===== src/rtl/sd_spi_responder.sv =====
// rtl/sd_spi_responder.sv - SD-card SPI-mode card-side responder (CMD0/CMD1/CMD17)
module sd_spi_responder #(
    parameter int NCR_BYTES = 1,
    parameter int NAC_BYTES = 2,
    parameter int INIT_CNT  = 2,
    parameter int BLK_LEN   = 512,
    parameter int ADDR_W    = 32
) (
    input  logic              CLK,
    input  logic              RST_N,
    input  logic              CS,
    input  logic              SD_CLK,
    input  logic              DI,
    output logic              DO,
    output logic              MEM_RD,
    output logic [ADDR_W-1:0] MEM_ADDR,
    input  logic [7:0]        MEM_DATA,
    output logic              CMD_VALID,
    output logic [5:0]        CMD_IDX,
    output logic [31:0]       CMD_ARG
);
    typedef enum logic [2:0] {
        S_IDLE, S_CMD, S_NCR, S_R1, S_NAC, S_TOKEN, S_DATA, S_CRC
    } state_t;

    localparam logic [15:0] NCR_LAST = 16'(NCR_BYTES - 1);
    localparam logic [15:0] NAC_LAST = 16'(NAC_BYTES - 1);
    localparam logic [15:0] BLK_LAST = 16'(BLK_LEN - 1);
    localparam logic [7:0]  INIT_MAX = 8'(INIT_CNT);

    state_t      state, next_state;
    logic [1:0]  sclk_sync, di_sync;
    logic        sclk_prev;
    // Holds frame bits 45..1 once the 47th bit is in; the end bit is never stored.
    logic [44:0] rx_sr;
    logic [5:0]  rx_cnt;
    logic [2:0]  tx_bit;
    logic [6:0]  tx_sr;
    logic [15:0] byte_cnt;
    logic [7:0]  r1_q, data_buf, init_cnt;
    logic        read_q, idle_flag, rd_d;

    logic        sclk_rise, sclk_fall, di_bit;
    logic        start_seen, frame_done, tx_state, byte_end, last_byte, fetch;
    logic [7:0]  tx_byte;
    logic [15:0] fetch_idx;
    logic [7:0]  r1_new, init_new;
    logic        idle_new, read_new;

    assign sclk_rise  = sclk_sync[1] & ~sclk_prev;
    assign sclk_fall  = ~sclk_sync[1] & sclk_prev;
    assign di_bit     = di_sync[1];
    assign start_seen = (state == S_IDLE) && sclk_rise && !rx_sr[0] && di_bit;
    assign frame_done = (state == S_CMD) && sclk_rise && (rx_cnt == 6'd47);
    assign tx_state   = (state != S_IDLE) && (state != S_CMD);
    assign byte_end   = tx_state && sclk_fall && (tx_bit == 3'd7);

    always_comb begin
        case (state)
            S_NCR:   last_byte = (byte_cnt == NCR_LAST);
            S_NAC:   last_byte = (byte_cnt == NAC_LAST);
            S_DATA:  last_byte = (byte_cnt == BLK_LAST);
            S_CRC:   last_byte = (byte_cnt == 16'd1);
            default: last_byte = 1'b1;
        endcase
    end

    always_ff @(posedge CLK or negedge RST_N) begin
        if (!RST_N) state <= S_IDLE;
        else        state <= next_state;
    end

    always_comb begin
        next_state = state;
        if (CS) begin
            next_state = S_IDLE;
        end else begin
            case (state)
                S_IDLE:  if (start_seen) next_state = S_CMD;
                S_CMD:   if (frame_done) next_state = S_NCR;
                S_NCR:   if (byte_end && last_byte) next_state = S_R1;
                S_R1:    if (byte_end) next_state = (read_q && r1_q == 8'h00) ? S_NAC : S_IDLE;
                S_NAC:   if (byte_end && last_byte) next_state = S_TOKEN;
                S_TOKEN: if (byte_end) next_state = S_DATA;
                S_DATA:  if (byte_end && last_byte) next_state = S_CRC;
                S_CRC:   if (byte_end && last_byte) next_state = S_IDLE;
                default: next_state = S_IDLE;
            endcase
        end
    end

    // Next data byte is prefetched while the last bit of the previous byte is on the wire.
    always_comb begin
        tx_byte = 8'hFF;
        case (state)
            S_R1:    tx_byte = r1_q;
            S_TOKEN: tx_byte = 8'hFE;
            S_DATA:  tx_byte = data_buf;
            default: tx_byte = 8'hFF;
        endcase
        fetch     = byte_end && ((state == S_TOKEN) || (state == S_DATA && !last_byte));
        fetch_idx = (state == S_TOKEN) ? 16'd0 : byte_cnt + 16'd1;
    end

    always_comb begin
        r1_new   = {7'd0, idle_flag} | 8'h04;
        idle_new = idle_flag;
        init_new = init_cnt;
        read_new = 1'b0;
        case (rx_sr[44:39])
            6'd0: begin
                if (rx_sr[6:0] == 7'h4A) begin
                    idle_new = 1'b1;
                    init_new = 8'd0;
                    r1_new   = 8'h01;
                end else begin
                    r1_new   = 8'h09;
                end
            end
            6'd1: begin
                if (idle_flag && init_cnt < INIT_MAX) begin
                    init_new = init_cnt + 8'd1;
                    r1_new   = 8'h01;
                end else begin
                    idle_new = 1'b0;
                    r1_new   = 8'h00;
                end
            end
            6'd17: begin
                if (idle_flag) begin
                    r1_new   = 8'h05;
                end else begin
                    r1_new   = 8'h00;
                    read_new = 1'b1;
                end
            end
            default: ;
        endcase
    end

    always_ff @(posedge CLK or negedge RST_N) begin
        if (!RST_N) begin
            sclk_sync <= 2'b00;
            di_sync   <= 2'b11;
            sclk_prev <= 1'b0;
            rx_sr     <= '1;
            rx_cnt    <= 6'd0;
            tx_bit    <= 3'd0;
            tx_sr     <= 7'h7F;
            byte_cnt  <= 16'd0;
            r1_q      <= 8'hFF;
            read_q    <= 1'b0;
            data_buf  <= 8'h00;
            rd_d      <= 1'b0;
            idle_flag <= 1'b1;
            init_cnt  <= 8'd0;
            DO        <= 1'b1;
            MEM_RD    <= 1'b0;
            MEM_ADDR  <= '0;
            CMD_VALID <= 1'b0;
            CMD_IDX   <= 6'd0;
            CMD_ARG   <= 32'd0;
        end else begin
            sclk_sync <= {sclk_sync[0], SD_CLK};
            di_sync   <= {di_sync[0], DI};
            sclk_prev <= sclk_sync[1];
            CMD_VALID <= 1'b0;
            MEM_RD    <= 1'b0;
            rd_d      <= MEM_RD;
            if (rd_d) data_buf <= MEM_DATA;

            if (CS) begin
                DO       <= 1'b1;
                rx_sr    <= '1;
                rx_cnt   <= 6'd0;
                tx_bit   <= 3'd0;
                byte_cnt <= 16'd0;
            end else if (tx_state) begin
                rx_sr <= '1;
                if (sclk_fall) begin
                    tx_bit <= tx_bit + 3'd1;
                    if (tx_bit == 3'd0) begin
                        DO    <= tx_byte[7];
                        tx_sr <= tx_byte[6:0];
                    end else begin
                        DO    <= tx_sr[6];
                        tx_sr <= {tx_sr[5:0], 1'b1};
                    end
                end
                if (byte_end) byte_cnt <= last_byte ? 16'd0 : byte_cnt + 16'd1;
                if (fetch) begin
                    MEM_RD   <= 1'b1;
                    MEM_ADDR <= ADDR_W'(CMD_ARG) + ADDR_W'(fetch_idx);
                end
            end else begin
                if (sclk_fall) DO <= 1'b1;
                if (sclk_rise) begin
                    rx_sr  <= {rx_sr[43:0], di_bit};
                    rx_cnt <= (state == S_CMD) ? rx_cnt + 6'd1 : (start_seen ? 6'd2 : 6'd0);
                end
                if (frame_done) begin
                    CMD_VALID <= 1'b1;
                    CMD_IDX   <= rx_sr[44:39];
                    CMD_ARG   <= rx_sr[38:7];
                    r1_q      <= r1_new;
                    read_q    <= read_new;
                    idle_flag <= idle_new;
                    init_cnt  <= init_new;
                    tx_bit    <= 3'd0;
                    byte_cnt  <= 16'd0;
                end
            end
        end
    end
endmodule

===== config.mk =====
export PLATFORM = asap7
export DESIGN_NAME = sd_spi_responder
export DESIGN_NICKNAME = d
export VERILOG_FILES = /design/src/rtl/sd_spi_responder.sv
export SDC_FILE = /design/constraint.sdc
export NUM_CORES = 1
export LEC_CHECK = 0
export ABC_CLOCK_PERIOD_IN_PS = 941
export BUFFER_PORTS_ARGS = -buffer_cell BUFx3_ASAP7_75t_R
export CAP_MARGIN = 20
export CORE_MARGIN = 1.5
export CORE_UTILIZATION = 35
export CORNER = BC
export CTS_CLUSTER_SIZE = 12
export DETAILED_ROUTE_END_ITERATION = 10
export PLACE_DENSITY_LB_ADDON = 0.12
export SLEW_MARGIN = 20
export SYNTH_ARGS = -nofsm -noshare
export SYNTH_HDL_FRONTEND = slang
export SYNTH_SLANG_ARGS = --single-unit

===== constraint.sdc =====
# times in ps, capacitances in fF
create_clock -name CLK -period 941 [get_ports CLK]
set_clock_uncertainty 15 [all_clocks]
set_input_delay 94.1 -clock CLK [delete_from_list [all_inputs] [get_ports CLK]]
set_output_delay 94.1 -clock CLK [all_outputs]
set_load 5 [all_outputs]

===== asap7_excerpts/config.mk =====
# Some lines of asap7/config.mk
# The design's config.mk overrides what is set with ?=.
export DONT_USE_CELLS          = *x1p*_ASAP7* *xp*_ASAP7*
export DONT_USE_CELLS          += SDF* ICG*
export IO_PLACER_H             ?= M4
export IO_PLACER_V             ?= M5
export PLACE_DENSITY ?= 0.60
export MIN_ROUTING_LAYER       ?= M2
export MIN_CLK_ROUTING_LAYER   ?= M4
export MAX_ROUTING_LAYER       ?= M7

===== asap7_excerpts/tech.lef =====
# Some lines of asap7/lef/asap7_tech_1x_201209.lef
LAYER M1
  TYPE ROUTING ;
  DIRECTION VERTICAL ;
  PITCH 0.036 ;
  WIDTH 0.018 ;
END M1
LAYER M2
  TYPE ROUTING ;
  DIRECTION HORIZONTAL ;
  WIDTH 0.018 ;
  PITCH 0.045 0.036 ;
END M2
LAYER M3
  TYPE ROUTING ;
  DIRECTION VERTICAL ;
  PITCH 0.036 ;
  WIDTH 0.018 ;
END M3
LAYER M4
  TYPE ROUTING ;
  DIRECTION HORIZONTAL ;
  PITCH 0.048 ;
  WIDTH 0.024 ;
END M4
LAYER M5
  TYPE ROUTING ;
  DIRECTION VERTICAL ;
  PITCH 0.048 ;
  WIDTH 0.024 ;
END M5
LAYER M6
  TYPE ROUTING ;
  DIRECTION HORIZONTAL ;
  PITCH 0.064 ;
  WIDTH 0.032 ;
END M6
LAYER M7
  TYPE ROUTING ;
  DIRECTION VERTICAL ;
  PITCH 0.064 ;
  WIDTH 0.032 ;
  TYPE ROUTING ;
  DIRECTION VERTICAL ;
END M7
# Some lines of asap7/lef/asap7sc7p5t_28_R_1x_220121a.lef
SITE asap7sc7p5t
  CLASS CORE ;
  SIZE 0.054 BY 0.270 ;
END asap7sc7p5t

===== asap7_excerpts/setRC.tcl =====
# Some lines of asap7/setRC.tcl
# kohm/um and fF/um, for estimates until the routed wires are extracted.
set_layer_rc -layer M2 -resistance 4.62311E-02 -capacitance 1.84542E-01
set_layer_rc -layer M3 -resistance 3.63251E-02 -capacitance 1.53955E-01
set_layer_rc -layer M4 -resistance 2.03083E-02 -capacitance 1.89434E-01
set_layer_rc -layer M5 -resistance 1.93005E-02 -capacitance 1.71593E-01
set_layer_rc -layer M6 -resistance 1.18619E-02 -capacitance 1.76146E-01
set_layer_rc -layer M7 -resistance 1.25311E-02 -capacitance 1.47030E-01
set_wire_rc -signal -resistance 3.23151E-02 -capacitance 1.73323E-01
set_wire_rc -clock -resistance 5.13971E-02 -capacitance 1.44549E-01

===== asap7_excerpts/cells.lib =====
/* An excerpt, not the whole library; the values are those that the flow read. It holds, for a
   selection of cell families, the type with the most instances after synthesis of the first run. It
   also covers part of the worst setup path after synthesis of the first run. Delay tables are given
   for some arcs of that path, cut to the rows and columns near its slews and loads. Of an arc's
   conditions, only those that set its delay on the path are kept. Units and nominal conditions, the
   same in each file, are given once. Other cells, attributes and tables are omitted. */
/* asap7/lib/NLDM/asap7sc7p5t_AO_RVT_FF_nldm_211120.lib.gz */
library (asap7sc7p5t_AO_RVT_FF_nldm_211120) {
  delay_model : table_lookup;
  capacitive_load_unit (1,ff);
  leakage_power_unit : "1pW";
  time_unit : "1ps";
  voltage_unit : "1V";
  input_threshold_pct_fall : 50;
  input_threshold_pct_rise : 50;
  nom_temperature : 0;
  nom_voltage : 0.77;
  output_threshold_pct_fall : 50;
  output_threshold_pct_rise : 50;
  slew_lower_threshold_pct_fall : 10;
  slew_lower_threshold_pct_rise : 10;
  slew_upper_threshold_pct_fall : 90;
  slew_upper_threshold_pct_rise : 90;
  operating_conditions (PVT_0P77V_0C) {
    process : 1;
    temperature : 0;
    voltage : 0.77;
  }
  lu_table_template (delay_template_7x7_x1) {
    variable_1 : input_net_transition;
    variable_2 : total_output_net_capacitance;
  }
  cell (AO21x1_ASAP7_75t_R) {
    area : 0.08748;
    leakage_power () {
      value : 82.0151;
    }
    pin (Y) {
      direction : output;
      function : "(A1 * A2) + (B)";
      timing () {
        related_pin : "B";
        timing_sense : positive_unate;
        timing_type : combinational;
        when : "(!A1 * A2)";
        cell_fall (delay_template_7x7_x1) {
          index_1 ("20, 40, 80");
          index_2 ("0.72, 1.44, 2.88, 5.76");
          values ( \
            "18.1893, 20.3957, 24.1997, 31.1317", \
            "21.4145, 23.7052, 27.5874, 34.5734", \
            "26.231, 28.6314, 32.6428, 39.769" \
          );
        }
      }
    }
    pin (A1) {
      direction : input;
      capacitance : 0.620008;
      rise_capacitance : 0.620008;
      fall_capacitance : 0.611597;
    }
    pin (A2) {
      direction : input;
      capacitance : 0.634173;
      rise_capacitance : 0.634173;
      fall_capacitance : 0.634001;
    }
    pin (B) {
      direction : input;
      capacitance : 0.634463;
      rise_capacitance : 0.626818;
      fall_capacitance : 0.634463;
    }
  }
}
/* asap7/lib/NLDM/asap7sc7p5t_INVBUF_RVT_FF_nldm_220122.lib.gz */
library (asap7sc7p5t_INVBUF_RVT_FF_nldm_211120) {
  lu_table_template (delay_template_7x7_x1) {
    variable_1 : input_net_transition;
    variable_2 : total_output_net_capacitance;
  }
  cell (BUFx2_ASAP7_75t_R) {
    area : 0.0729;
    pin (Y) {
      direction : output;
      function : "A";
      timing () {
        related_pin : "A";
        timing_sense : positive_unate;
        timing_type : combinational;
        cell_rise (delay_template_7x7_x1) {
          index_1 ("5, 10, 20, 40");
          index_2 ("11.52, 23.04, 46.08");
          values ( \
            "27.0069, 42.2618, 72.6543", \
            "28.5441, 43.7948, 74.1835", \
            "31.2509, 46.5124, 76.8973", \
            "35.1222, 50.3904, 80.7705" \
          );
        }
        cell_fall (delay_template_7x7_x1) {
          index_1 ("5, 10");
          index_2 ("5.76, 11.52");
          values ( \
            "19.421, 26.363", \
            "21.0313, 27.9712" \
          );
        }
      }
    }
    pin (A) {
      direction : input;
      capacitance : 0.577042;
      rise_capacitance : 0.577042;
      fall_capacitance : 0.576706;
    }
  }
  cell (BUFx4f_ASAP7_75t_R) {
    area : 0.11664;
    pin (Y) {
      direction : output;
      function : "A";
      timing () {
        related_pin : "A";
        timing_sense : positive_unate;
        timing_type : combinational;
        cell_rise (delay_template_7x7_x1) {
          index_1 ("20, 40, 80");
          index_2 ("5.76, 11.52, 23.04");
          values ( \
            "18.815, 22.9114, 30.6994", \
            "22.4149, 26.6022, 34.4183", \
            "27.1057, 31.3138, 39.1636" \
          );
        }
      }
    }
    pin (A) {
      direction : input;
      capacitance : 1.08995;
      rise_capacitance : 1.08995;
      fall_capacitance : 1.08939;
    }
  }
  cell (BUFx6f_ASAP7_75t_R) {
    area : 0.1458;
    pin (Y) {
      direction : output;
      function : "A";
      timing () {
        related_pin : "A";
        timing_sense : positive_unate;
        timing_type : combinational;
        cell_fall (delay_template_7x7_x1) {
          index_1 ("10, 20, 40");
          index_2 ("5.76, 11.52");
          values ( \
            "14.9841, 17.745", \
            "18.0847, 20.795", \
            "22.59, 25.426" \
          );
        }
      }
    }
    pin (A) {
      direction : input;
      capacitance : 1.33316;
      rise_capacitance : 1.33316;
      fall_capacitance : 1.32962;
    }
  }
  cell (INVx1_ASAP7_75t_R) {
    area : 0.04374;
    leakage_power () {
      value : 32.6162;
    }
    pin (Y) {
      direction : output;
      function : "!A";
      timing () {
        related_pin : "A";
        timing_sense : negative_unate;
        timing_type : combinational;
        cell_rise (delay_template_7x7_x1) {
          index_1 ("5, 10");
          index_2 ("2.88, 5.76");
          values ( \
            "10.9386, 18.4988", \
            "12.5882, 20.1878" \
          );
        }
      }
    }
    pin (A) {
      direction : input;
      capacitance : 0.683716;
      rise_capacitance : 0.683678;
      fall_capacitance : 0.683716;
    }
  }
}
/* asap7/lib/NLDM/asap7sc7p5t_OA_RVT_FF_nldm_211120.lib.gz */
library (asap7sc7p5t_OA_RVT_FF_nldm_211120) {
  cell (OA21x2_ASAP7_75t_R) {
    area : 0.10206;
    leakage_power () {
      value : 118.393;
    }
    pin (Y) {
      direction : output;
      function : "(A1 * B) + (A2 * B)";
    }
    pin (A1) {
      direction : input;
      capacitance : 0.618357;
      rise_capacitance : 0.61012;
      fall_capacitance : 0.618357;
    }
    pin (A2) {
      direction : input;
      capacitance : 0.64849;
      rise_capacitance : 0.64849;
      fall_capacitance : 0.648421;
    }
    pin (B) {
      direction : input;
      capacitance : 0.636321;
      rise_capacitance : 0.636321;
      fall_capacitance : 0.629252;
    }
  }
}
/* asap7/lib/NLDM/asap7sc7p5t_SIMPLE_RVT_FF_nldm_211120.lib.gz */
library (asap7sc7p5t_SIMPLE_RVT_FF_nldm_250407) {
  lu_table_template (delay_template_7x7) {
    variable_1 : input_net_transition;
    variable_2 : total_output_net_capacitance;
  }
  cell (NAND2x1_ASAP7_75t_R) {
    area : 0.08748;
    cell_leakage_power : 73.0228;
    leakage_power () {
      value : 73.0228;
    }
    pin (Y) {
      direction : output;
      function : "(!A) + (!B)";
    }
    pin (A) {
      direction : input;
      capacitance : 1.07898;
      rise_capacitance : 1.07898;
      fall_capacitance : 1.04531;
    }
    pin (B) {
      direction : input;
      capacitance : 1.08055;
      rise_capacitance : 1.07894;
      fall_capacitance : 1.08055;
    }
  }
  cell (OR3x4_ASAP7_75t_R) {
    area : 0.13122;
    pin (Y) {
      direction : output;
      function : "(A) + (B) + (C)";
      timing () {
        related_pin : "C";
        timing_sense : positive_unate;
        timing_type : combinational;
        cell_fall (delay_template_7x7) {
          index_1 ("5, 10");
          index_2 ("2.88, 5.76");
          values ( \
            "34.1687, 37.5568", \
            "35.1063, 38.4922" \
          );
        }
      }
    }
    pin (A) {
      direction : input;
      capacitance : 0.654447;
      rise_capacitance : 0.654447;
      fall_capacitance : 0.653535;
    }
    pin (B) {
      direction : input;
      capacitance : 0.61331;
      rise_capacitance : 0.601332;
      fall_capacitance : 0.61331;
    }
    pin (C) {
      direction : input;
      capacitance : 0.642274;
      rise_capacitance : 0.629665;
      fall_capacitance : 0.642274;
    }
  }
}
/* asap7/lib/NLDM/asap7sc7p5t_SEQ_RVT_FF_nldm_220123.lib */
library (asap7sc7p5t_SEQ_RVT_FF_nldm_220123) {
  cell (DFFASRHQNx1_ASAP7_75t_R) {
    area : 0.37908;
    leakage_power () {
      value : 190.671;
    }
    pin (QN) {
      direction : output;
      function : "IQN";
    }
    pin (CLK) {
      direction : input;
      capacitance : 0.503152;
      rise_capacitance : 0.503152;
      fall_capacitance : 0.502958;
    }
    pin (D) {
      direction : input;
      capacitance : 0.623429;
      rise_capacitance : 0.623429;
      fall_capacitance : 0.620511;
    }
    pin (RESETN) {
      direction : input;
      capacitance : 0.802909;
      rise_capacitance : 0.802909;
      fall_capacitance : 0.800303;
    }
    pin (SETN) {
      direction : input;
      capacitance : 1.16446;
      rise_capacitance : 1.16211;
      fall_capacitance : 1.16446;
    }
    ff (IQN,IQNN) {
      clear : "!SETN";
      clocked_on : "CLK";
      next_state : "!D";
      preset : "!RESETN";
    }
  }
}

======== The excerpt's cells in the synthesized netlist of the first run ========
cells by type
  cell type         number  area of all instances (sq um)
  DFFASRHQNx1       181     68.613
  NAND2x1           119     10.410
  INVx1             116     5.074
  AO21x1            106     9.273
  OA21x2            82      8.369
  BUFx2             52      3.791
  BUFx6f            10      1.458
  OR3x4             6       0.787
  BUFx4f            1       0.117
  other types (40)  449     51.657
  all cells         1122    159.549

======== Slew, load and delay along the worst setup path after synthesis of the first run ========
OpenSTA, ideal clock, no wires.
start of the path
  kind .................................... input-to-reg
  arrival at the input port ............... 94.1 ps
arcs
  cell type  pins     edge in and out  slew at the input (ps)  fanout  load (fF)  cell delay (ps)  output arrival (ps)
  BUFx2      A to Y   fall to fall     0.0                     9       8.93       21.6             115.7
  AO21x1     B to Y   fall to fall     24.9                    4       3.44       26.4             142.1
  OR3x1      C to Y   fall to fall     20.1                    1       0.58       21.8             163.9
  BUFx2      A to Y   fall to fall     8.2                     10      7.09       22.1             186.0
  AO21x1     B to Y   fall to fall     20.5                    1       0.64       18.0             204.0
  OR3x4      C to Y   fall to fall     7.1                     1       1.33       32.7             236.8
  BUFx6f     A to Y   fall to fall     11.9                    10      6.57       16.0             252.8
  INVx1      A to Y   fall to rise     9.1                     7       4.34       16.1             268.9
  BUFx4f     A to Y   rise to rise     27.6                    10      7.34       21.3             290.2
  BUFx2      A to Y   rise to rise     14.6                    10      11.61      29.9             320.1
  AO31x2     A1 to Y  rise to rise     37.1                    1       0.62       20.8             340.9
end of the path
  arrival ................................. 340.9 ps
  required time ........................... 911.3 ps
  setup slack ............................. 570.4 ps

==> results of run 1 <==
==> cells in the mapped netlist, types with 3 or more instances <==
| library cell | number | area share |
|---|---|---|
| AOI21x1 | 15 | 0.011 |
| AND2x2 | 48 | 0.026 |
| BUFx3 | 3 | 0.0016 |
| OAI21x1 | 38 | 0.028 |
| XNOR2x2 | 27 | 0.027 |
| OR3x4 | 6 | 0.0049 |
| OA21x2 | 82 | 0.052 |
| AND5x1 | 12 | 0.0088 |
| XOR2x2 | 5 | 0.0050 |
| AO21x1 | 106 | 0.058 |
| NAND2x1 | 119 | 0.065 |
| OA31x2 | 10 | 0.014 |
| NOR3x1 | 7 | 0.0070 |
| NAND3x1 | 4 | 0.0040 |
| NOR2x1 | 28 | 0.015 |
| OR4x2 | 6 | 0.0044 |
| AO221x1 | 11 | 0.010 |
| AND3x1 | 69 | 0.038 |
| AND4x1 | 14 | 0.0090 |
| AOI22x1 | 3 | 0.0027 |
| MAJx2 | 11 | 0.0090 |
| BUFx6f | 10 | 0.0091 |
| AOI211x1 | 3 | 0.0033 |
| OR4x1 | 11 | 0.0070 |
| DFFASRHQNx1 | 181 | 0.43 |
| OA211x2 | 8 | 0.0058 |
| INVx1 | 116 | 0.032 |
| AO22x1 | 3 | 0.0025 |
| AO31x2 | 11 | 0.016 |
| OR3x1 | 35 | 0.019 |
| OR2x2 | 29 | 0.016 |
| BUFx2 | 52 | 0.024 |
| OR5x1 | 7 | 0.0051 |
| AO32x1 | 11 | 0.0080 |
==> cell type report <==
type	count	area, um^2	area share
Inverter	116	5.07	0.0281
Multi-Input combinational cell	753	79.2	0.438
Timing Repair Buffer	92	8.12	0.0449
Clock inverter	12	1.33	0.00734
Sequential cell	181	68.6	0.380
Clock buffer	20	5.95	0.0329
Tie cell	181	7.92	0.0438
Tap cell	156	4.55	0.0252
==> logic make-up (layout without fill, tap and decap cells) <==
logic type,Yosys count,after routing,synth area share
and+or+nand+nor,400,400,0.234
xor gates and xnor gates,34,34,0.0344
buffers and inverters,187,240,0.0732
DFF,181,181,0.430
adders and majority gates,12,12,0.0103
AOI/OAI and AO/OA,307,307,0.218
other,1,181,0.000274
==> state kept, by name, summed over array words and instances, names as in the netlist <==
name and flops:
MEM_RD 1, CMD_VALID 1, CMD_ARG 32, CMD_IDX 6
r1_q 4, sclk_sync 2, DO 1, idle_flag 1
rx_cnt 6, state 3, read_q 1, init_cnt 8
tx_sr 7, sclk_prev 1, byte_cnt 16, rx_sr 45
di_sync 2, data_buf 8, tx_bit 3, MEM_ADDR 32
rd_d 1
==> metrics by stage <==
step | hold WS, ps | utilization | setup slack, ps | power [mW]
6_report | 12.8 | 0.402 | 435 | 0.563
5_1_grt | 8.15 | 0.402 | 417 | 0.580
4_1_cts | 8.45 | 0.402 | 433 | 0.568
3_5_place_dp | 16.1 | 0.386 | 441 | 0.244
3_3_place_gp | 16.0 | 0.386 | 447 | 0.244
2_1_floorplan | 15.8 | - | 570 | 0.232
==> power breakdown <==
| group | total, mW | internal (mW) | switching, mW |
|---|---|---|---|
| Sequential | 0.207 | 0.205 | 0.00246 |
| Combinational | 0.0316 | 0.00684 | 0.0246 |
| Clock | 0.324 | 0.190 | 0.134 |
==> worst min-delay path by stage <==
stage / startpoint / to / depth (start not counted)
after floorplan: di_sync[0] / di_sync[1] / 1
after global placement: sclk_sync[0] / sclk_sync[1] / 1
after detailed placement: di_sync[0] / di_sync[1] / 1
after CTS: SD_CLK / sclk_sync[0] / 1
after global routing: SD_CLK / sclk_sync[0] / 1
final: SD_CLK / sclk_sync[0] / 1
==> per-layer routing <==
layer | vias to the layer above | track usage
M5 | 2 | 0.0165
M1 | 4098 | -
M2 | 6439 | 0.177
M3 | 411 | 0.148
M7 | - | 0
M4 | 74 | 0.0221
M6 | 0 | 0
==> worst max-delay path: stages (launching register included) <==
cell	delay [ps]
DFFASRHQNx1	70
OR4x1	94
NOR3x1	34
AO32x1	22
AND5x1	34
OR3x4	31
INVx1	52
BUFx3	43
OA211x2	42
AOI21x1	9
OA211x2	22
==> impl_results.md, run 1 <==
- H-tree depth: 4
- Final wirelength: ~3.6 mm
- Final Wtd Congestion: ~0.56
- Critical path required time: roughly 970 ps
- Number of buffers created by CTS: 17
- Crit path to: MEM_ADDR[28]
- Max rail drop VDD: slightly above 2000 uV
- Setup TNS: 0 ps
- Static Leak: 104 nW
- Startpoint Class: register
- Routed M3 length: approximately 1.8 mm
- FF-to-FF path depth: 10
- CTS Root Cell: BUFx8
- Seq/Total Area, Yosys: 0.430
- Wirelength per Cell: 2.37 um
- Core Box Area: roughly 450 um^2
- Relative slew slack: 0.235
- Vias in the first global route: 10000
- WL M2: roughly 1.5 mm
- Final period util: 0.538
- Clock Pin Slew Worst Setup and Hold Paths: between 10 and 15 ps
- Critical path class: reg -> reg
- Status: complete, no violations
- Reg-to-reg startpoint: byte_cnt[0]
- Post_cts resized: 0
- First-pass GRT wire length: 5.60 mm
- Final Hold Vio Count: 0
- DPL Wire Length: 2.47 mm
- Worst Setup SP: byte_cnt[0]
- Port Buffers: 85
- TritonCTS clock tree: done
- Max-cap viol count: 0
- Mean post-synth cell area: between 0.1 and 0.15 um^2
- Placed inst area: 173 um^2
- Cts hold-fix bufs: 0
- Largest net degree at the start of global routing: about 100
- Max Slew Vio Count: 0
- Setup bufs post-CTS: 0
- Min cycle time layout: 506 ps
- Share of layout cells above drive strength 1: 0.277
- Vias per cell: between 7 and 8
- Cell variety after synth: 49
- Layout Cells excl Fill: between 1500 and 2000
- Grt ovf: 0
- Die Height: approximately 24 um
- Gate Count Post-Synth: 1122
- All-Layer GR Usage: 0.0743
- FP Rows: between 70 and 80
- R2r setup slk: between 400 and 500 ps
- Nets: between 1000 and 1500
- Post-route cell area: around 180 um^2
- Worst Path Max Fanout: 37
- Cell area power density: about 3100 nW/um^2
- Number of remaining DRC errors: 0
- Die area: roughly 590 um^2
- Number of primary I/O pins: 86
- Max Clk Rate: about 2000 MHz
- DR vias: 11000
- Syn. warnings: 1
- Reg-to-reg critical path endpoint: MEM_ADDR[28]
- Initial Util: 0.355
- Main flop type after synthesis: DFFASRHQNx1
- RSZ-0062 raised after global routing: no
- CTS Buffer Depth: 2
- First DRT Iteration DRCs: between 200 and 250
- Diode count: 0
- Worst EP arrival: about 540 ps
- Die Width: between 20 and 25 um
- Most frequent cells in the layout: DFFASRHQNx1 (181), TIEHIx1 (181), NAND2x1 (119)
- P&R area growth vs syn: 13.3%
- M4 WL: between 200 and 250 um
- Tightest Pin Transition: ~240 ps
- Synth Cell Area: 160 um^2
- Antenna-violating nets left: 0
- Final setup fails: 0
- Clock sink count: roughly 180
- Setup crit end kind: register
- Yosys reg bits: 181
- Total of fill cells in the finished design: 2369
- Placed insts: about 1500
- FFs w/ async S/R, synth: 1.00
- Drt pass-1 iters: 4
- Hold Crit Class: in -> reg
- Clock Latency Late Sink: between 60 and 70 ps
Note: power is estimated with default switching activity, not from simulation.
==> inputs of run 2 (changes only) <==
--- a/config.mk
+++ b/config.mk
@@ -5,7 +5,7 @@
 export SDC_FILE = /design/constraint.sdc
 export NUM_CORES = 1
 export LEC_CHECK = 0
-export ABC_CLOCK_PERIOD_IN_PS = 941
+export ABC_CLOCK_PERIOD_IN_PS = 500
 export BUFFER_PORTS_ARGS = -buffer_cell BUFx3_ASAP7_75t_R
 export CAP_MARGIN = 20
 export CORE_MARGIN = 1.5
==> constraint.sdc (replaced) <==
# times in ps, capacitances in fF
create_clock -name CLK -period 500 [get_ports CLK]
set_clock_uncertainty 15 [all_clocks]
set_input_delay 50 -clock CLK [delete_from_list [all_inputs] [get_ports CLK]]
set_output_delay 50 -clock CLK [all_outputs]
set_load 5 [all_outputs]
==> impl_results.md, run 2 (same netlist as run 1, synthesis figures left out) <==
- Die Height: 24.4 um (unchanged)
- Wirelength per Cell: 2.31 um (-2.7%)
- CP cell instances: OR4x1 -> BUFx3 -> OA31x2 -> AO221x1 -> XNOR2x2 -> OR3x1 -> OR2x2 -> OR2x2 -> OA21x2 -> XNOR2x2 -> AO21x1
- Number of primary I/O pins: 86 (unchanged)
- Slowest cell on the critical path: DFFASRHQNx1
- P&R area growth vs syn: 15.6%
- Max Slew Vio Count: 0 (unchanged)
- Diode count: 0 (unchanged)
- Slack of the critical path: 82.6 ps (-352 ps)
- Pre-CTS setup slack: 87.4 ps (-353 ps)
- Max Clk Rate: 2400 MHz (+21%)
- Largest net degree at the start of global routing: 74 (-29%)
- Share of layout cells above drive strength 1: 0.296 (+0.0182)
- Final setup fails: 0 (unchanged)
- Max rail drop VDD: 3820 uV (+85%)
- Critical path required time: 533 ps (-440 ps)
- Status: complete, no violations
- Cell area power density: 5980 nW/um^2 (+92%)
- First-pass GRT wire length: 5.54 mm (-1.1%)
- Max reg flops: 45 (unchanged)
- Final Wtd Congestion: 0.558 (+0.16%)
- CTS Root Cell: BUFx8
- Vias in the first global route: 10000 (-0.15%)
- Critical path class: reg -> reg
- Reg-to-reg critical path endpoint: MEM_ADDR[19]
- Clock Latency Late Sink: 65 ps (about the same)
- Die Width: 24.4 um (unchanged)
- DPL Wire Length: 2.57 mm (+4.0%)
- Final period util: 0.835 (+0.297)
- Grt ovf: 0 (unchanged)
- H-tree depth: 4 (unchanged)
- Reg-to-reg startpoint: byte_cnt[0]
- Static Leak: 107 nW (+2.8%)
- Setup TNS: 0 ps (unchanged)
- All-Layer GR Usage: 0.0738 (-0.000480)
- FP Rows: 78 (unchanged)
- Vias per cell: 7.25 (-0.62%)
- Tightest Pin Transition: 194 ps (-50.6 ps)
- Largest registers: rx_sr x45, CMD_ARG x32, MEM_ADDR x32
- Max-cap viol count: 0 (unchanged)
- CTS Buffer Depth: 2 (unchanged)
- Min cycle time layout: 417 ps (-88.9 ps)
- Hold Crit Class: in -> async
- FF-to-FF path depth: 11 (+1)
- RSZ-0062 raised after global routing: no
- Crit-path max cell delay: 70 ps (-24 ps)
- Clock Pin Slew Worst Setup and Hold Paths: 12 ps (about the same)
- Most frequent cells in the layout: DFFASRHQNx1 (181), TIEHIx1 (181), NAND2x1 (119)
- Worst Path Max Fanout: 20 (-46%)
- Port Buffers: 85 (unchanged)
- Clock sink count: 181 (unchanged)
- Final wirelength: 3.57 mm (-0.47%)
- Number of remaining DRC errors: 0 (unchanged)
- Relative slew slack: 0.393 (+0.158)
- Nets: 1391 (+2.6%)
- Die area: 593 um^2 (unchanged)
- CP delay by family, top: simple AND/OR/NAND/NOR gates
- Core Box Area: 449 um^2 (unchanged)
- R2r setup slk: 83 ps (-352 ps)
- TritonCTS clock tree: done
- Number of buffers created by CTS: 17 (unchanged)
- Drt pass-1 iters: 4 (unchanged)
- Setup crit end kind: register
- Antenna-violating nets left: 0 (unchanged)
- Final Hold Vio Count: 0 (unchanged)
- Worst EP arrival: 451 ps (-88 ps)
- First DRT Iteration DRCs: 205 (-5.5%)
- Initial Util: 0.355 (unchanged)
- WP buf/inv: 1 (-1)
- Startpoint Class: register
- DR vias: 11200 (+1.7%)
- Most flop-heavy register: rx_sr
-- run 2: worst max-delay path by stage --
stage	startpoint	to	slack [ps]	cells after the start
after floorplan	state[1]	MEM_ADDR[28]	145	13
after global placement	byte_cnt[0]	MEM_ADDR[19]	90	11
after detailed placement	byte_cnt[0]	MEM_ADDR[19]	87	11
after CTS	byte_cnt[0]	MEM_ADDR[19]	81	11
after global routing	state[2]	MEM_ADDR[19]	69	10
final	byte_cnt[0]	MEM_ADDR[19]	83	11
-- run 2: repair_timing --
| item | 4_1_cts | 5_1_grt |
|---|---|---|
| endpoints found under the hold margin | 48 | 0 |
| hold buffers | 27 | 0 |
| setup endpoints to repair | 0 | 0 |
| setup buffers | 0 | 0 |
| gates resized for setup | 0 | 0 |
-- run 2: final cells by class --
| class | instances | area, um^2 |
|---|---|---|
| timing repair buffer | 127 | 10.8 |
| clock inverter | 8 | 1.44 |
| multi-input combinational | 753 | 79.2 |
| inverter | 116 | 5.07 |
| tap | 156 | 4.55 |
| clock buffer | 24 | 6.77 |
| sequential | 181 | 68.6 |
| tie | 181 | 7.92 |
| fill | 2334 | 265 |
-- run 2: per-stage QoR --
step                      cells  total power [mW]  hold WS (ps)  utilization  cell area (um^2)
final                      1546              1.10         0.664        0.411               184
after detailed placement   1487             0.458          16.1        0.388               174
after floorplan            1302             0.437          9.21            -               167
after global placement     1487             0.458          16.1        0.388               174
after CTS                  1546              1.11        0.0204        0.411               184
after global routing       1546              1.14          1.80        0.411               184
-- run 2: report_power, final --
part	switching [mW]	leakage [nW]	internal (mW)	total, mW
registers	0.00529	20.6	0.385	0.391
clock network	0.250	7.44	0.399	0.649
logic	0.0463	79.1	0.0166	0.0630
-- run 2: layer usage --
layer | part of all wire | global-route usage | wire [um]
M2 | 0.42 | 0.174 | 1500
M5 | 0.023 | 0.0189 | 81
M7 | 0 | 0 | 0
M3 | 0.50 | 0.147 | 1790
M6 | 0 | 0 | 0
M4 | 0.057 | 0.0210 | 203
==> inputs of run 3 (changes only) <==
--- a/config.mk
+++ b/config.mk
@@ -5,7 +5,8 @@
 export SDC_FILE = /design/constraint.sdc
 export NUM_CORES = 1
 export LEC_CHECK = 0
-export ABC_CLOCK_PERIOD_IN_PS = 500
+export ABC_AREA = 1
+export ABC_CLOCK_PERIOD_IN_PS = 430
 export BUFFER_PORTS_ARGS = -buffer_cell BUFx3_ASAP7_75t_R
 export CAP_MARGIN = 20
 export CORE_MARGIN = 1.5
==> constraint.sdc (replaced) <==
# times in ps, capacitances in fF
create_clock -name CLK -period 430 [get_ports CLK]
set_clock_uncertainty 15 [all_clocks]
set_input_delay 43 -clock CLK [delete_from_list [all_inputs] [get_ports CLK]]
set_output_delay 43 -clock CLK [all_outputs]
set_load 5 [all_outputs]
==> impl_results.md, run 3 <==
- Final period util: 0.868 (+0.0332)
- Hold Crit Class: in -> reg
- H-tree depth: 4 (unchanged)
- Vias per cell: 6.56 (-9.5%)
- Post_cts resized: 0 (unchanged)
- Most frequent cells in the layout: INVx1 (191), DFFASRHQNx1 (181), TIEHIx1 (181)
- Top cells by area, synth: DFFASRHQNx1 (44%), NAND2x1 (5.8%), NOR2x1 (5.5%), INVx1 (5.4%), AOI22x1 (4.4%)
- Final Wtd Congestion: 0.547 (-2.1%)
- Antenna-violating nets left: 0 (unchanged)
- Slowest cell on the critical path: DFFASRHQNx1
- First-pass GRT wire length: 5.19 mm (-6.3%)
- Core Util, Final: 0.417 (+0.00653)
- Worst Path Max Fanout: 20 (unchanged)
- Count leader, synth: INVx1
- Main flop type after synthesis: DFFASRHQNx1
- Syn. warnings: 1 (unchanged)
- Yosys reg bits: 181 (unchanged)
- CTS Root Cell: BUFx4
- Cts hold-fix bufs: 37 (+37%)
- Setup TNS: 0 ps (unchanged)
- Core Box Area: 438 um^2 (-2.5%)
- Status: complete, no violations
- Share of layout cells above drive strength 1: 0.255 (-0.0411)
- Setup bufs post-CTS: 0 (unchanged)
- Cell taking the most area after synthesis: DFFASRHQNx1
- P&R area growth vs syn: 17.0%
- Die Width: 24.1 um (-0.97%)
- Grt ovf: 0 (unchanged)
- Drt pass-1 iters: 3 (-1)
- Reg-to-reg startpoint: state[1]
- Cell repeated most along the worst path: NAND2x2
- Max reg flops: 45 (unchanged)
- Crit-path max cell delay: 61 ps (-9 ps)
- Static Leak: 103 nW (-4.2%)
- Tightest Pin Transition: 224 ps (+29.3 ps)
- Total of fill cells in the finished design: 2273 (-2.6%)
- Number of buffers created by CTS: 17 (unchanged)
- Max rail drop VDD: 2820 uV (-26%)
- Diode count: 0 (unchanged)
- Worst EP arrival: 409 ps (-42 ps)
- Setup crit end kind: register
- Clock Latency Late Sink: 70 ps (+5 ps)
- Post-synth top area share: 0.440 (+0.00973)
- PnR Total Power: 1.14 mW (+3.1%)
- CP cell instances: INVx2 -> NOR2x1 -> NAND2x1 -> BUFx6f -> INVx1 -> NOR3x1 -> XOR2x2 -> NOR2x1 -> AND2x4 -> NAND2x2 -> NAND2x2 -> NAND2x2 -> NAND2x2 -> NAND2x1 -> AOI21x1 -> AOI21x1
- CTS Buffer Depth: 2 (unchanged)
- Port Buffers: 85 (unchanged)
- Max Clk Rate: 2680 MHz (+12%)
- Final wirelength: 3.29 mm (-7.9%)
- Seq/Total Area, Yosys: 0.440 (+0.00973)
- Max-cap viol count: 0 (unchanged)
- All-Layer GR Usage: 0.0706 (-0.00317)
- Cell area power density: 6230 nW/um^2 (+4.1%)
- Number of remaining DRC errors: 0 (unchanged)
- Nets: 1407 (+1.2%)
- Most flop-heavy register: rx_sr
- Clock sink count: 181 (unchanged)
- FFs w/ async S/R, synth: 1.00 (unchanged)
- Number of primary I/O pins: 86 (unchanged)
- Wirelength per Cell: 2.11 um (-8.8%)
- Cell variety after synth: 41 (-16%)
- Final Hold Vio Count: 0 (unchanged)
- Min cycle time layout: 373 ps (-44.2 ps)
- Initial Util: 0.356 (+0.00117)
- DPL Wire Length: 2.50 mm (-3.0%)
- Synth cell count leaders: INVx1 (191), DFFASRHQNx1 (181), NAND2x1 (103)
- Die area: 581 um^2 (-1.9%)
- Critical path class: reg -> reg
- Largest net degree at the start of global routing: 75 (+1.4%)
- TritonCTS clock tree: done
- Commonest non-fill, non-tap cell in the layout: INVx1
- Hold Crit Start: MEM_DATA[0]
- Relative slew slack: 0.301 (-0.0916)
- DR vias: 10200 (-8.7%)
- Largest registers: rx_sr x45, CMD_ARG x32, MEM_ADDR x32
- Gate Count Post-Synth: 1092 (-2.7%)
- Max Slew Vio Count: 0 (unchanged)
- Hold slack: 5.67 ps (+5.01 ps)
- FP Rows: 77 (-1.3%)
- RSZ-0062 raised after global routing: no
- Vias in the first global route: 9326 (-7.0%)
- Final setup fails: 0 (unchanged)
- Critical path required time: 466 ps (-67 ps)
- Startpoint Class: register
- Die Height: 24.1 um (-0.97%)
- Clock Pin Slew Worst Setup and Hold Paths: 17 ps (+6 ps)
- Worst Setup SP: state[1]
- Mean post-synth cell area: 0.143 um^2 (+0.48%)
- First DRT Iteration DRCs: 227 (+11%)
- Synth Cell Area: 156 um^2 (-2.2%)
==> run 3: cell types whose count changed after synthesis, sizes merged, moves of 24 or more <==
cell and delta:
NOR2 +87, AO21 -66, OR3 -41, XNOR2 -24, AND3 -36, AOI22 +44, BUF -38, OR2 -27
INV +79, AOI21 +32, XOR2 +29
==> run 3: cells by family (layout without fill, tap and decap cells) <==
| kind of cell | count (synthesis) | after routing | synth area share |
|---|---|---|---|
| AOI/OAI and AO/OA | 280 | 280 | 0.208 |
| xor gates and xnor gates | 39 | 39 | 0.0405 |
| adders and majority gates | 1 | 1 | 0.00131 |
| buffers and inverters | 228 | 362 | 0.0731 |
| DFF | 181 | 181 | 0.440 |
| other | 1 | 181 | 0.000280 |
| and+or+nand+nor | 362 | 362 | 0.237 |
==> run 3: through the flow <==
stage	instance area, um^2	std cells	worst slack [ps]
2_1_floorplan	164	1272	105
3_5_place_dp	174	1490	56.9
5_1_grt	183	1560	39.0
6_report	183	1560	56.8
4_1_cts	183	1559	53.9
3_3_place_gp	174	1490	61.0
==> run 3: worst max-delay path, delay by kind of cell (launching register included) <==
family,cells,cell delay [ps]
XOR/XNOR,1,37
flip-flops,1,61
buffers and inverters,3,75
AO/OA/AOI/OAI,2,19
AND/OR/NAND/NOR,10,142
==> run 3: final cells by class <==
type	instances	area [um^2]	area share
clock buffers	21	3.92	0.0215
clock inverters	11	1.49	0.00814
inverters	195	8.59	0.0470
multi-input cells	682	76.0	0.416
flip-flops and latches	181	68.6	0.376
well taps	154	4.49	0.0246
tie cells	181	7.92	0.0434
repair buffers	135	11.6	0.0636
==> run 3: where the power goes <==
| group | switching [mW] | internal, mW |
|---|---|---|
| logic | 0.0861 | 0.0406 |
| registers | 0.0173 | 0.462 |
| clock network | 0.260 | 0.271 |
==> run 3: path summary, 6_finish.rpt <==
kind	end	slack (ps)	cells past startpoint
max	MEM_ADDR[27]	57	16
min	data_buf[0]	6	5
max reg2reg	MEM_ADDR[27]	57	16
min reg2reg	sclk_sync[1]	17	1
max in group asynchronous	rx_sr[13]	303	4
min in group asynchronous	CMD_ARG[14]	8	4
==> run 3: metal layers <==
layer	part of all wire	GRT usage	routed length, um
M7	0	0	0
M6	0	0	0
M4	0.051	0.0197	167
M2	0.44	0.172	1430
M5	0.027	0.0201	89
M3	0.49	0.135	1600
